==> src/rtl/elevator_scan_ctrl.sv <==
// elevator_scan_ctrl: N-floor SCAN elevator controller with latched calls and a BCD maintenance lockout
module elevator_scan_ctrl #(
    parameter int          FLOORS        = 8,
    parameter int          FLOOR_W       = 3,
    parameter int          TRAVEL_CYCLES = 4,
    parameter int          DOOR_CYCLES   = 3,
    parameter logic [3:0]  MAINT_CODE    = 4'b1011,
    parameter logic [3:0]  RESUME_CODE   = 4'b1101
) (
    input  logic               CLK,
    input  logic               RST_N,
    input  logic [3:0]         BCD_management,
    input  logic [FLOORS-1:0]  interior_movement,
    input  logic [FLOORS-1:0]  exterior_up,
    input  logic [FLOORS-1:0]  exterior_down,
    output logic [1:0]         engine,
    output logic [FLOORS-1:0]  doors,
    output logic [FLOOR_W-1:0] floor,
    output logic               dir_up,
    output logic               maint,
    output logic [FLOORS-1:0]  pending
);
    typedef enum logic [1:0] {S_IDLE, S_MOVE, S_DOOR, S_MAINT} state_t;

    localparam logic [FLOORS-1:0] ONE       = {{(FLOORS-1){1'b0}}, 1'b1};
    localparam logic [FLOORS-1:0] UP_MASK   = {1'b0, {(FLOORS-1){1'b1}}};
    localparam logic [FLOORS-1:0] DOWN_MASK = {{(FLOORS-1){1'b1}}, 1'b0};

    state_t             r_state, w_state_nx;
    logic [FLOOR_W-1:0] r_floor, w_floor_nx, w_nf;
    logic               r_dir, w_dir_nx;
    logic [15:0]        r_tcnt, w_tcnt_nx, r_dcnt, w_dcnt_nx;
    logic [FLOORS-1:0]  r_car, r_up, r_dn, w_car_nx, w_up_nx, w_dn_nx;
    logic [FLOORS-1:0]  w_up_in, w_dn_in, w_pend, w_oh, w_block;
    logic [FLOORS-1:0]  w_clr_car, w_clr_up, w_clr_dn;
    logic [1:0]         r_engine;
    logic [FLOORS-1:0]  r_doors;
    logic               r_maint_req, w_maint_req, w_maint_req_nx;
    logic               w_here, w_ahead, w_behind, w_arr_stop, w_arr_ahead, w_hit;
    logic               w_open, w_rev, w_wipe, w_resume;

    function automatic logic calls_ahead(input logic [FLOORS-1:0] p, input logic [FLOOR_W-1:0] f,
                                         input logic up);
        calls_ahead = 1'b0;
        for (int i = 0; i < FLOORS; i++)
            if (p[i] && (up ? (i > int'(f)) : (i < int'(f)))) calls_ahead = 1'b1;
    endfunction

    // A floor is served when it has a car call, a hall call in the travel direction,
    // or an opposite hall call and nothing further ahead (the car turns around here).
    function automatic logic serve(input logic [FLOORS-1:0] car, input logic [FLOORS-1:0] up,
                                   input logic [FLOORS-1:0] dn, input logic [FLOOR_W-1:0] f,
                                   input logic d);
        serve = car[f] | (d ? up[f] : dn[f]) | ((d ? dn[f] : up[f]) & ~calls_ahead(car | up | dn, f, d));
    endfunction

    assign w_up_in     = exterior_up & UP_MASK;
    assign w_dn_in     = exterior_down & DOWN_MASK;
    assign w_pend      = r_car | r_up | r_dn;
    assign w_nf        = r_dir ? r_floor + 1'b1 : r_floor - 1'b1;
    assign w_here      = serve(r_car, r_up, r_dn, r_floor, r_dir);
    assign w_ahead     = calls_ahead(w_pend, r_floor, r_dir);
    assign w_behind    = calls_ahead(w_pend, r_floor, ~r_dir);
    assign w_arr_stop  = serve(r_car, r_up, r_dn, w_nf, r_dir);
    assign w_arr_ahead = calls_ahead(w_pend, w_nf, r_dir);
    assign w_hit       = interior_movement[r_floor] | w_up_in[r_floor] | w_dn_in[r_floor];
    assign w_maint_req = r_maint_req | ((BCD_management == MAINT_CODE) && (r_state != S_MAINT));
    assign w_resume    = BCD_management == RESUME_CODE;

    assign engine  = r_engine;
    assign doors   = r_doors;
    assign floor   = r_floor;
    assign dir_up  = r_dir;
    assign maint   = r_state == S_MAINT;
    assign pending = w_pend;

    // Next-state, counters, call-register updates and maintenance request
    always_comb begin
        w_state_nx = r_state;
        w_floor_nx = r_floor;
        w_dir_nx   = r_dir;
        w_tcnt_nx  = r_tcnt;
        w_dcnt_nx  = r_dcnt;
        w_open     = 1'b0;
        case (r_state)
            S_IDLE: begin
                if (w_maint_req) w_state_nx = S_MAINT;
                else if (w_here) begin
                    w_state_nx = S_DOOR;
                    w_open     = 1'b1;
                    w_dcnt_nx  = '0;
                end else if (w_ahead || w_behind) begin
                    w_state_nx = S_MOVE;
                    w_dir_nx   = w_ahead ? r_dir : ~r_dir;
                    w_tcnt_nx  = '0;
                end
            end
            S_MOVE: begin
                if (r_tcnt == 16'(TRAVEL_CYCLES - 1)) begin
                    w_floor_nx = w_nf;
                    w_tcnt_nx  = '0;
                    if (w_maint_req) w_state_nx = S_MAINT;
                    else if (w_arr_stop) begin
                        w_state_nx = S_DOOR;
                        w_open     = 1'b1;
                        w_dcnt_nx  = '0;
                    end else if (!w_arr_ahead) w_state_nx = S_IDLE;
                end else w_tcnt_nx = r_tcnt + 16'd1;
            end
            S_DOOR: begin
                if (r_dcnt == 16'(DOOR_CYCLES - 1) && w_maint_req) w_state_nx = S_MAINT;
                else if (w_hit) w_dcnt_nx = '0;
                else if (r_dcnt == 16'(DOOR_CYCLES - 1)) w_state_nx = S_IDLE;
                else w_dcnt_nx = r_dcnt + 16'd1;
            end
            default: if (w_resume) w_state_nx = S_IDLE;
        endcase
        w_rev          = ~calls_ahead(w_pend, w_floor_nx, w_dir_nx);
        w_oh           = ONE << w_floor_nx;
        w_clr_car      = w_open ? w_oh : '0;
        w_clr_up       = (w_open && (w_dir_nx || w_rev)) ? w_oh : '0;
        w_clr_dn       = (w_open && (!w_dir_nx || w_rev)) ? w_oh : '0;
        w_block        = (r_state == S_DOOR) ? (ONE << r_floor) : '0;
        w_wipe         = (r_state == S_MAINT) || (w_state_nx == S_MAINT);
        w_car_nx       = w_wipe ? '0 : (r_car & ~w_clr_car) | (interior_movement & ~w_block);
        w_up_nx        = w_wipe ? '0 : (r_up & ~w_clr_up) | (w_up_in & ~w_block);
        w_dn_nx        = w_wipe ? '0 : (r_dn & ~w_clr_dn) | (w_dn_in & ~w_block);
        w_maint_req_nx = w_wipe ? 1'b0 : w_maint_req;
    end

    // State and registered actuator outputs, synchronous active-low reset
    always_ff @(posedge CLK) begin
        if (!RST_N) begin
            r_state     <= S_IDLE;
            r_floor     <= '0;
            r_dir       <= 1'b1;
            r_tcnt      <= '0;
            r_dcnt      <= '0;
            r_car       <= '0;
            r_up        <= '0;
            r_dn        <= '0;
            r_maint_req <= 1'b0;
            r_engine    <= 2'b00;
            r_doors     <= '0;
        end else begin
            r_state     <= w_state_nx;
            r_floor     <= w_floor_nx;
            r_dir       <= w_dir_nx;
            r_tcnt      <= w_tcnt_nx;
            r_dcnt      <= w_dcnt_nx;
            r_car       <= w_car_nx;
            r_up        <= w_up_nx;
            r_dn        <= w_dn_nx;
            r_maint_req <= w_maint_req_nx;
            r_engine    <= (w_state_nx == S_MOVE) ? (w_dir_nx ? 2'b01 : 2'b10) : 2'b00;
            r_doors     <= (w_state_nx == S_DOOR || w_state_nx == S_MAINT) ? w_oh : '0;
        end
    end
endmodule

==> config.mk <==
export PLATFORM = ihp-sg13g2
export DESIGN_NAME = elevator_scan_ctrl
export DESIGN_NICKNAME = d
export VERILOG_FILES = /design/src/rtl/elevator_scan_ctrl.sv
export SDC_FILE = /design/constraint.sdc
export NUM_CORES = 1
export LEC_CHECK = 0
export BUFFER_PORTS_ARGS = -buffer_cell sg13g2_buf_2
export CAP_MARGIN = 20
export CORE_ASPECT_RATIO = 1.2
export CORE_UTILIZATION = 66
export DETAILED_ROUTE_END_ITERATION = 7
export PLACE_DENSITY = 0.88
export SETUP_SLACK_MARGIN = 0.3
export SLEW_MARGIN = 0
export SYNTH_ARGS = -nofsm -noshare
export SYNTH_HDL_FRONTEND = slang
export SYNTH_SLANG_ARGS = --single-unit
==> constraint.sdc <==
create_clock -name CLK -period 5.3 [get_ports CLK]
set_input_delay 0.53 -clock CLK [delete_from_list [all_inputs] [get_ports CLK]]
set_output_delay 0.53 -clock CLK [all_outputs]
set_load 0.01 [all_outputs]
Yosys cells after proc, flatten, opt, wreduce, memory -nomap -nowiden
Cells that the tools add are included.
{"block": "word_totals", "out_inout_bits": 23, "word_cells": 291, "regBits": 73, "input_bits": 30}
{"block": "classes", "n_lt_le_gt_ge": 44, "mux": 131, "n_eq_ne": 20, "n_addsub": 4, "shifts": 2, "n_reduce_logical": 50, "bitwise_logic": 29}
{"operator": "16-bit 2-to-1 mux", "count": 12}
{"operator": "1-bit 2-to-1 mux", "count": 87}
{"operator": "16-bit case mux with 3 select lines", "count": 1}
{"operator": "8-bit AND", "count": 5}
{"operator": "8-bit bitwise OR", "count": 5}
{"operator": "3-bit greater-than comparator, first input constant", "count": 12}
{"operator": "1-bit logical AND", "count": 36}
{"operator": "16-bit by 1-bit adder with 16-bit output, second input constant", "count": 2}
{"operator": "16-bit by 2-bit equality test with 1-bit output, second input constant", "count": 2}
{"operator": "8-bit 2-to-1 mux", "count": 4}
{"operator": "8-bit inverter", "count": 4}
{"operator": "16-bit case mux with 2 select lines", "count": 1}
{"operator": "1-bit binary-select mux with 3-bit select", "count": 9}
{"operator": "3-bit < comparator, first input constant", "count": 9}
{"operator": "2-bit 2-to-1 mux", "count": 12}
{"operator": "2-bit by 3-bit greater-than comparator with 1-bit output, first input constant", "count": 6}
{"operator": "1-bit by 3-bit < comparator with 1-bit output, first input constant", "count": 6}
{"operator": "2-bit by 3-bit < comparator with 1-bit output, first input constant", "count": 6}
{"operator": "2-bit inequality test, second input constant", "count": 9}
{"operator": "1-bit by 3-bit left shift with 8-bit output, first input constant", "count": 2}
{"operator": "1-bit by 3-bit greater-than comparator with 1-bit output, first input constant", "count": 3}
{"operator": "3-bit 2-to-1 mux", "count": 3}
{"operator": "7-bit by 8-bit AND with 8-bit output", "count": 1}
{"operator": "2-bit equality test, second input constant", "count": 4}
{"operator": "other kinds (20)", "count": 39}

Depth between registers and ports, before layout
Gate-level depths: netlist (run 1).
{"block": "logic_depth", "depth_word": 34, "ltp_mapped": 14, "depth_no_buf": 10}

Least setup slack after synthesis (run 1)
OpenSTA, ideal clock, no wires.
{"block": "synth_path", "path_type": "input to register", "start": "input interior_movement[5]", "end": "register r_dcnt[11]", "stages": 12, "path_slack_ns": 3.481, "t_arrival_ns": 1.692, "required_time_ns": 5.173, "setup_time_ns": 0.127, "path_buffers": 3, "path_cell_list": "nor3_1 mux4_1 mux2_1 and2_1 buf_2 nand2b_1 buf_1 or2_1 buf_2 nor4_1 a21oi_1 o21ai_1"}
{"block": "synth_via", "elab_chain_cells": 7, "word_cells_on_any_way": 9, "classes_between": "eq/ne: 1; mux: 5; bitwise: 2; reduce/logical: 1"}
{"item": "from (decl)", "line": "13", "source": "input logic [FLOORS-1:0] interior_movement,"}
{"item": "1-bit binary-select mux with 3-bit select (*)", "line": "66", "source": "assign w_hit = interior_movement[r_floor] | w_up_in[r_floor] | w_dn_in[r_floor];"}
{"item": "1-bit 2-to-1 mux (not written as such) (*)", "line": "66"}
{"item": "1-bit bitwise OR (*) (2 in a row)", "line": "66"}
{"item": "16-bit 2-to-1 mux", "line": "112", "source": "else if (w_hit) w_dcnt_nx = '0;"}
{"item": "16-bit 2-to-1 mux", "line": "111", "source": "if (r_dcnt == 16'(DOOR_CYCLES - 1) && w_maint_req) w_state_nx = S_MAINT;"}
{"item": "16-bit case mux with 3 select lines", "line": "85", "source": "case (r_state)"}
{"item": "to (signal assigned)", "line": "150", "source": "r_dcnt <= w_dcnt_nx;"}
{"item": "to (decl)", "line": "32", "source": "logic [15:0] r_tcnt, w_tcnt_nx, r_dcnt, w_dcnt_nx;"}
Mark *: on every way between the ends. The rest lies on a longest branch, timed or not. The select of a mux whose other input is x is not followed.
A chain may end at the register's enable or synchronous reset.

Final worst setup path (run 1)
{"block": "layout_path", "start": "register r_floor[1] (netlist: floor[1])", "end": "register r_dn[0]"}
{"block": "layout_via", "elab_chain_cells": 34, "word_cells_on_any_way": 213, "classes_between": "add/sub: 2; order compare: 42; eq/ne: 1; shift: 2; mux: 112; bitwise: 16; reduce/logical: 38"}
{"item": "from (decl)", "line": "30", "source": "logic [FLOOR_W-1:0] r_floor, w_floor_nx, w_nf;"}
{"item": "from (signal assigned)", "line": "147", "source": "r_floor <= w_floor_nx;"}
{"item": "1-bit by 3-bit < comparator with 1-bit output", "line": "46", "source": "if (p[i] && (up ? (i > int'(f)) : (i < int'(f)))) calls_ahead = 1'b1;"}
{"item": "1-bit 2-to-1 mux", "line": "46"}
{"item": "1-bit logical AND", "line": "46"}
{"item": "1-bit 2-to-1 mux (8 in a row)", "line": "46"}
{"item": "1-bit inverter", "line": "54", "source": "serve = car[f] | (d ? up[f] : dn[f]) | ((d ? dn[f] : up[f]) & ~calls_ahead(car | up | dn, f, d));"}
{"item": "1-bit AND", "line": "54"}
{"item": "1-bit bitwise OR", "line": "54"}
{"item": "1-bit 2-to-1 mux", "line": "88", "source": "else if (w_here) begin"}
{"item": "[... 4 more ...]"}
{"item": "1-bit 2-to-1 mux (8 in a row)", "line": "46"}
{"item": "1-bit inverter", "line": "118", "source": "w_rev = ~calls_ahead(w_pend, w_floor_nx, w_dir_nx);"}
{"item": "1-bit logical OR", "line": "122", "source": "w_clr_dn = (w_open && (!w_dir_nx || w_rev)) ? w_oh : '0;"}
{"item": "1-bit logical AND", "line": "122"}
{"item": "8-bit 2-to-1 mux", "line": "122"}
{"item": "8-bit inverter", "line": "127", "source": "w_dn_nx = w_wipe ? '0 : (r_dn & ~w_clr_dn) | (w_dn_in & ~w_block);"}
{"item": "8-bit AND", "line": "127"}
{"item": "8-bit bitwise OR", "line": "127"}
{"item": "to (signal assigned)", "line": "153", "source": "r_dn <= w_dn_nx;"}
{"item": "to (decl)", "line": "33", "source": "logic [FLOORS-1:0] r_car, r_up, r_dn, w_car_nx, w_up_nx, w_dn_nx;"}
Several ways; a longest one is shown, not always the timed one. The select of a mux whose other input is x is not followed.

==> summary.md, run 1 <==
| Metric | Value |
|---|---|
| Pin count of the biggest net entering global routing | 17 |
| Die area | about 26,000 µm² |
| Clk_skew | approximately 0.0054 ns |
| DRC errors left | 0 |
| WL/cell | 26.8 µm |
| Count of cell types in the netlist | 37 |
| Seq/Total Area, Yosys | 33.9% |
| Final ANT Viol Nets | 0 |
| Clock tree buffer depth | 2 |
| Root buf cell | buf_4 |
| Critical path class | reg2reg |
| Reg2reg end | r_dn[0] |
| Cts bufs inserted | 17 |
| Yosys top cell by area | dfrbpq_1 |
| Worst Hold Class | reg2reg |
| Largest cells by area after synthesis | dfrbpq_1, o21ai_1, a21oi_1 |
| Total power | about 2 mW |
| Area Overhead vs Synth | 9.13% |
| PwrDens | ~170 nW/µm² |
| CP delay by family, top | buffers and inverters |
| Max-fanout violation count | 1 |
| YS warnings | 1 |
| Required @ worst endpoint | 5.51 ns |
| Net count, final | ~900 |
| Worst path slowest cell | o21ai_1 |
| Row count | 36 |
| Post-synthesis register bit count | 73 |
| Tcrit/Tclk final | between 60 and 70% |
| Max_cap viols | 0 |
| Setup_tns | 0 ns |
| Tmin final | roughly 3.3 ns |
| Data arrival time of the critical path | between 3 and 4 ns |
| DIE HEIGHT | 173 µm |
| Top Ports | between 50 and 60 |
| Run status | complete, but fails checks |
| Multi-input logic area | a little under 6000 µm² |
| CTS resizes | 0 |
| Clock Latency Late Sink | between 0.3 and 0.4 ns |
| Starting density of the core | between 60% and 70% |
| Antenna Cells | 0 |
| Die X | between 150 and 200 µm |
| Number of global-route vias before repair | just under 6,000 |
| CP startpoint | floor[1] |
| Critical Path Sink | r_dn[0] |
| Drt initial violations | 766 |
| H-tree levels | 4 |
| DRT Wirelength | between 20,000 and 25,000 µm |
| Failing checks | fanout limit |
| DRT Pass-1 Iters | 5 |
| CTS tree | done |
| CTS hold repair buffers | 0 |
| GRT Util Overall | about an eighth |
| Post-CTS setup buffers | 0 |
| Mapped Cells | about 760 |
| Fill count | approximately 740 |
| RD Place Congestion | slightly below 0.6 |
| Syn avg cell area | roughly 14 µm² |
| DP HPWL | 18,600 µm |
| Final Max Tran Viols | 0 |
| Startpoint Class | flip-flop |
| First-pass GRT wire length | about 37,000 µm |
| Worst-Margin Slew | 0.717 ns |
| Vias per cell | a little over 7 |
| CP endpoint kind | flip-flop |
| Critical Path Most Common Cell | buf_1 |
| Clk sinks | 73 |
| Worst r2r src | floor[1] |
| Well Taps | 0 |
| Setup slack, reg-to-reg | between 1.5 and 2 ns |
| Leakage | about 310 nW |
| Slew margin rel. | 71.4% |
| WP buf/inv | 8 |
| Crit-path max FO | 8 |
| Final Hold Vio Count | 0 |
| Max VDD drop | 3430 µV |
| Max Clock Freq | approximately 300 MHz |
| I/O Buffers | 50 |
| RSZ-0062 raised after global routing | false |
| Share of the synthesized area in the top cell type | between 30% and 40% |
| Final Setup Violations | 0 |
| Register area | around 3600 µm² |
| Initial antenna violation count | 0 |
| Core Area | 15,600 µm² |
| CP Cell Sequence | buf_1, buf_1, buf_1, buf_1, inv_1, buf_1, mux4_1, a22oi_1, nand3_1, or2_1, a21o_1, a221oi_1, o21ai_1, buf_1, buf_1, nor3_1 |
| Synth Cell Area | about 11,000 µm² |
| DR vias | 6,301 |
| Share of cells above drive strength 1 | between 10% and 20% |
| GRT overflow | 0 |
| Critical Path Max Stage Delay | ~0.31 ns |
| Path depth of the worst reg2reg path | 16 |
| Critical path depth | 16 |
| CTS clk-pin slew, worst paths | ~0.030 ns |
[worst min-delay path by stage]
stage,startpoint,cells after the start,endpoint
after floorplan,r_dn[0],2,r_dn[0]
after global placement,r_dn[0],2,r_dn[0]
after detailed placement,r_dn[0],2,r_dn[0]
after CTS,r_dn[0],2,r_dn[0]
after global routing,r_dn[0],2,r_dn[0]
final,r_dn[0],2,r_dn[0]
[state kept, by name, summed over array words and instances (netlist names)]
name         cells
dir_up           1
doors            8
engine           2
floor            3
r_car            8
r_dcnt          16
r_dn             8
r_maint_req      1
r_state          2
r_tcnt          16
r_up             8
[area by class of cell]
cell class | instances | share of cell area, %
clock buffer | 17 | 3.41
timing repair buffer | 98 | 6.97
tie | 73 | 4.61
multi-input combinational | 567 | 51.6
inverter | 42 | 2.00
clock inverter | 7 | 0.331
sequential | 73 | 31.1
[cells in the final DEF (no fill, tap or decap), drive strengths merged, types with 10 or more instances in the layout]
master	instances
inv	49
a21oi	78
mux4	10
nand2b	17
and2	22
o21ai	76
nand3	31
dfrbpq	73
nor4	15
mux2	10
nand4	18
tiehi	73
a21o	14
buf	115
nor2b	14
nand2	53
a22oi	24
or2	15
a221oi	25
nor2	65
nor3	44
[report_power, final]
part           switching, mW  total, mW  internal [mW]
combinational          0.412      0.640          0.228
clock                  0.153      0.385          0.232
sequential            0.0895      0.962          0.872
total                  0.655       1.99           1.33
[stage by stage]
step | setup slack, ns | hold WS (ns) | area (µm²) | util (%) | instances
final | 2.00 | 0.315 | 11500 | 73.7 | 877
after global placement | 2.18 | 0.310 | 11100 | 70.9 | 853
after global routing | 1.81 | 0.339 | 11500 | 73.7 | 877
after floorplan | 3.48 | 0.273 | 11100 | - | 829
after detailed placement | 2.12 | 0.301 | 11100 | 70.9 | 853
after CTS | 2.10 | 0.313 | 11500 | 73.7 | 877
[kinds of logic after synthesis]
family,Yosys count,share of synthesized area (%)
compound gates,217,21.8
xor+xnor,7,0.964
buf+inv,116,9.71
flops,73,33.9
mux,20,5.34
other cells,1,0.0689
simple gates,323,28.1
[metal layers]
metal / wire (µm) / GRT usage, %
Metal3: 8700 / 16.1
Metal5: 99 / 0
Metal4: 3330 / 2.37
Metal2: 11400 / 32.5
[worst min-delay path, delay by kind of cell (launching register included)]
family	cells	cell delay [ns]
DFF	1	0.20
buffers and inverters	1	0.04
and+or+nand+nor	1	0.04
[synthesized netlist by cell type]
| master | count |
|---|---|
| nor4_1 | 14 |
| nand3_1 | 31 |
| buf_4 | 5 |
| mux2_1 | 10 |
| xnor2_1 | 6 |
| nor4_2 | 1 |
| buf_8 | 6 |
| nand4_1 | 18 |
| or2_1 | 15 |
| a22oi_1 | 24 |
| buf_2 | 25 |
| mux4_1 | 10 |
| a21o_1 | 14 |
| and4_1 | 7 |
| a221oi_1 | 25 |
| nand2b_1 | 17 |
| nor3_1 | 38 |
| a21oi_1 | 59 |
| nor2b_1 | 14 |
| nor2_1 | 63 |
| dfrbpq_1 | 73 |
| inv_1 | 41 |
| nor2_2 | 2 |
| a21oi_2 | 19 |
| nor3_2 | 6 |
| buf_1 | 36 |
| and2_1 | 22 |
| nand3b_1 | 7 |
| o21ai_1 | 76 |
| nand2_1 | 53 |
| and3_1 | 5 |
| or3_1 | 5 |
| buf_16 | 2 |
| or4_1 | 5 |
| tiehi | 1 |
| xor2_1 | 1 |
| inv_2 | 1 |
Power figures use the tool's default switching activity.
==> run 2: changes to the inputs <==
- ABC_AREA: default -> 1
- CORE_UTILIZATION: 66 -> 55
- PLACE_DENSITY: 0.88 -> 0.79
- clock period: 5.3 -> 2.9 ns (I/O delays scaled with it)
==> run 2 against run 1 <==
The flow still finishes with violations (fanout limit). Die area up 5.5%. Maximum frequency is 36% higher. Routed wire length shrank 14%. Clock skew is 0.0017 ns higher. Sequential power rose by 80%. Sequential cell count did not move. Clock-buffer cell count unchanged. Synthesized cell count decreased by 2.2%. Hold slack got worse by 0.14 ns. Critical path depth up 4.
==> summary.md, run 2 <==
| Metric | Value |
|---|---|
| Run status | complete, but fails checks |
| Failing checks | fanout limit |
| Worst hold stages | 2 |
| RSZ-0062 raised after global routing | false |
| Setup_tns | 0 ns |
| Most frequent cell after synthesis | nand2_1 |
| Most frequent cells in the layout | nand2_1, inv_1, nor2_1 |
| Vias per cell | 6.13 |
| Pin count of the biggest net entering global routing | 17 |
| Leakage | just over 400 nW |
| PwrDens | around 380 nW/µm² |
| YS warnings | 1 |
| RD Place Congestion | roughly 0.54 |
| Drt initial violations | 412 |
| Sw Share | a little under a third |
| Share of cells above drive strength 1 | around 17% |
| Clock tree buffer depth | 2 |
| Required @ worst endpoint | 3.06 ns |
| Root buf cell | buf_8 |
| CTS tree | done |
| Tmin final | between 2 and 2.5 ns |
| Count of cell types in the netlist | 33 |
| Slew margin rel. | 83.2% |
| Most common cell after layout, fill and taps aside | nand2_1 |
| DR vias | ~5,500 |
| Max-fanout violation count | 1 |
| Number of global-route vias before repair | around 5,000 |
| Sequential power share | roughly 41% |
| Critical Path Max Stage Delay | 0.31 ns |
| CTS clk-pin slew, worst paths | 0.03 ns |
| Die X | around 150 µm |
| Max Clock Freq | between 400 and 500 MHz |
| Final Hold Vio Count | 0 |
| Critical path class | reg2reg |
| DRT Pass-1 Iters | 5 |
| Data arrival time of the critical path | around 2.6 ns |
| CP endpoint kind | flip-flop |
| Max_cap viols | 0 |
| Seq/Total Area, Yosys | a little under two fifths |
| Ys flop type | dfrbpq_1 |
| Mapped Cells | between 700 and 800 |
| CP Cell Sequence | buf_1, nand2_2, inv_4, nand2_2, nand2_1, nand2_1, nand2_2, nand3_1, nand2_2, nand2_2, nand2_2, nand2_2, nand2b_1, nand2_1, nand2_1, buf_2, buf_1, nand3_1, nand2_1, a21oi_1 |
| DRT Wirelength | approximately 20,000 µm |
| Starting density of the core | 56.5% |
| Tcrit/Tclk final | 83.8% |
| Worst-Margin Slew | between 0.4 and 0.5 ns |
| I/O Buffers | 50 |
| WL/cell | about 23 µm |
| Area Overhead vs Synth | 17.6% |
| CTS hold repair buffers | 0 |
| Row count | 37 |
| Top Ports | 53 |
| Post-synthesis register bit count | 73 |
| Share of the synthesized area in the top cell type | approximately two fifths |
| DP HPWL | about 16,000 µm |
| Max VDD drop | 5620 µV |
| Cts bufs inserted | 17 |
| H-tree levels | 4 |
| Int Pwr | approximately 2.9 mW |
| Well Taps | 0 |
| Worst Hold Slack | ~0.17 ns |
| Net count, final | 918 |
| Synth Cell Area | around 9400 µm² |
| GRT overflow | 0 |
| Final Max Tran Viols | 0 |
| Clock Latency Late Sink | roughly 0.3 ns |
| Crit-path max FO | 8 |
| Synth top cells by count | nand2_1, nor2_1, dfrbpq_1, inv_1, a21oi_1 |
| Largest cells by area after synthesis | dfrbpq_1, nand2_1, a21oi_1 |
| DRC errors left | 0 |
| Path depth of the worst reg2reg path | 20 |
| Worst path slowest cell | dfrbpq_1 |
| Top Registers | r_dcnt: 16 flops, r_tcnt: 16 flops |
| First-pass GRT wire length | approximately 33,000 µm |
| Switching power | 1.30 mW |
| Startpoint Class | flip-flop |
| Clock power frac | around 28% |
| Critical Path Most Common Cell | nand2_2 |
| Worst Hold Class | in2reg |
| Clk sinks | 73 |
| Initial antenna violation count | 0 |
| Fill count | roughly 880 |
| Final Setup Violations | 0 |
| Yosys top cell by area | dfrbpq_1 |
| Antenna Cells | 0 |
| Comb pwr share | a little under a third |
| Core Area | 16,600 µm² |
| Clk_skew | slightly above 0.007 ns |
| DIE HEIGHT | between 150 and 200 µm |
| Syn avg cell area | ~13 µm² |
| Final ANT Viol Nets | 0 |
| Die area | 27,500 µm² |
| GRT Util Overall | 10.4% |
-- run 2: what timing repair did --
action	in CTS	in global routing
setup buffers	0	4
resized for setup	0	2
setup endpoints to repair	0	20
-- run 2: per-stage QoR --
stage	power (mW)	setup slack (ns)	cells	area, µm²	util (%)
global placement	2.93	0.516	865	10200	61.4
global route	4.39	0.310	893	11100	66.4
detailed placement	2.97	0.443	865	10200	61.4
floorplan	2.66	1.21	812	9920	-
CTS	4.18	0.430	889	11000	66.2
finish	4.17	0.471	893	11100	66.4
-- run 2: area by class of cell --
| class | count | area [µm²] | share of cell area, % |
|---|---|---|---|
| clock buffers | 17 | 749 | 6.78 |
| clock inverters | 7 | 38.1 | 0.345 |
| inverters | 80 | 452 | 4.09 |
| multi-input cells | 557 | 4980 | 45.1 |
| flip-flops and latches | 73 | 3580 | 32.4 |
| tie cells | 73 | 530 | 4.79 |
| repair buffers | 86 | 728 | 6.58 |
-- run 2: critical path: cells and delay by family (launching register included) --
family / cells / cell delay [ns]
buffers and inverters: 4 / 0.59
flip-flops: 1 / 0.31
AO/OA/AOI/OAI: 1 / 0.07
AND/OR/NAND/NOR: 15 / 1.33
-- run 2: worst paths after layout --
check,from,end,slack (ns)
hold reg to reg,r_tcnt[15],r_tcnt[15],0.27
setup / recovery,floor[0],r_dn[3],0.47
hold / removal,RST_N,dir_up,0.17
setup reg to reg,floor[0],r_dn[3],0.47
-- run 2: routing by layer --
metal / up-vias / track usage [%] / wire [µm]
Metal3: 347 / 13.2 / 7300
Metal4: 2 / 1.04 / 2110
Metal1: 2711 / - / -
Metal2: 2411 / 29.4 / 10900
Metal5: - / 0 / 4
-- run 2: power groups by stage --
| stage | Sequential, mW | Combinational, mW | Clock, mW |
|---|---|---|---|
| floorplan | 1.69 | 0.973 | 0 |
| global placement | 1.73 | 1.20 | 0 |
| detailed placement | 1.74 | 1.24 | 0 |
| CTS | 1.73 | 1.25 | 1.21 |
| global route | 1.74 | 1.40 | 1.25 |
| finish | 1.73 | 1.26 | 1.18 |
-- run 2: logic make-up after synthesis --
| kind of cell | share of synthesized area, % |
|---|---|
| buf+inv | 8.88 |
| xor+xnor | 0.927 |
| simple gates | 38.1 |
| flops | 38.1 |
| other cells | 0.0772 |
| compound gates | 14.0 |
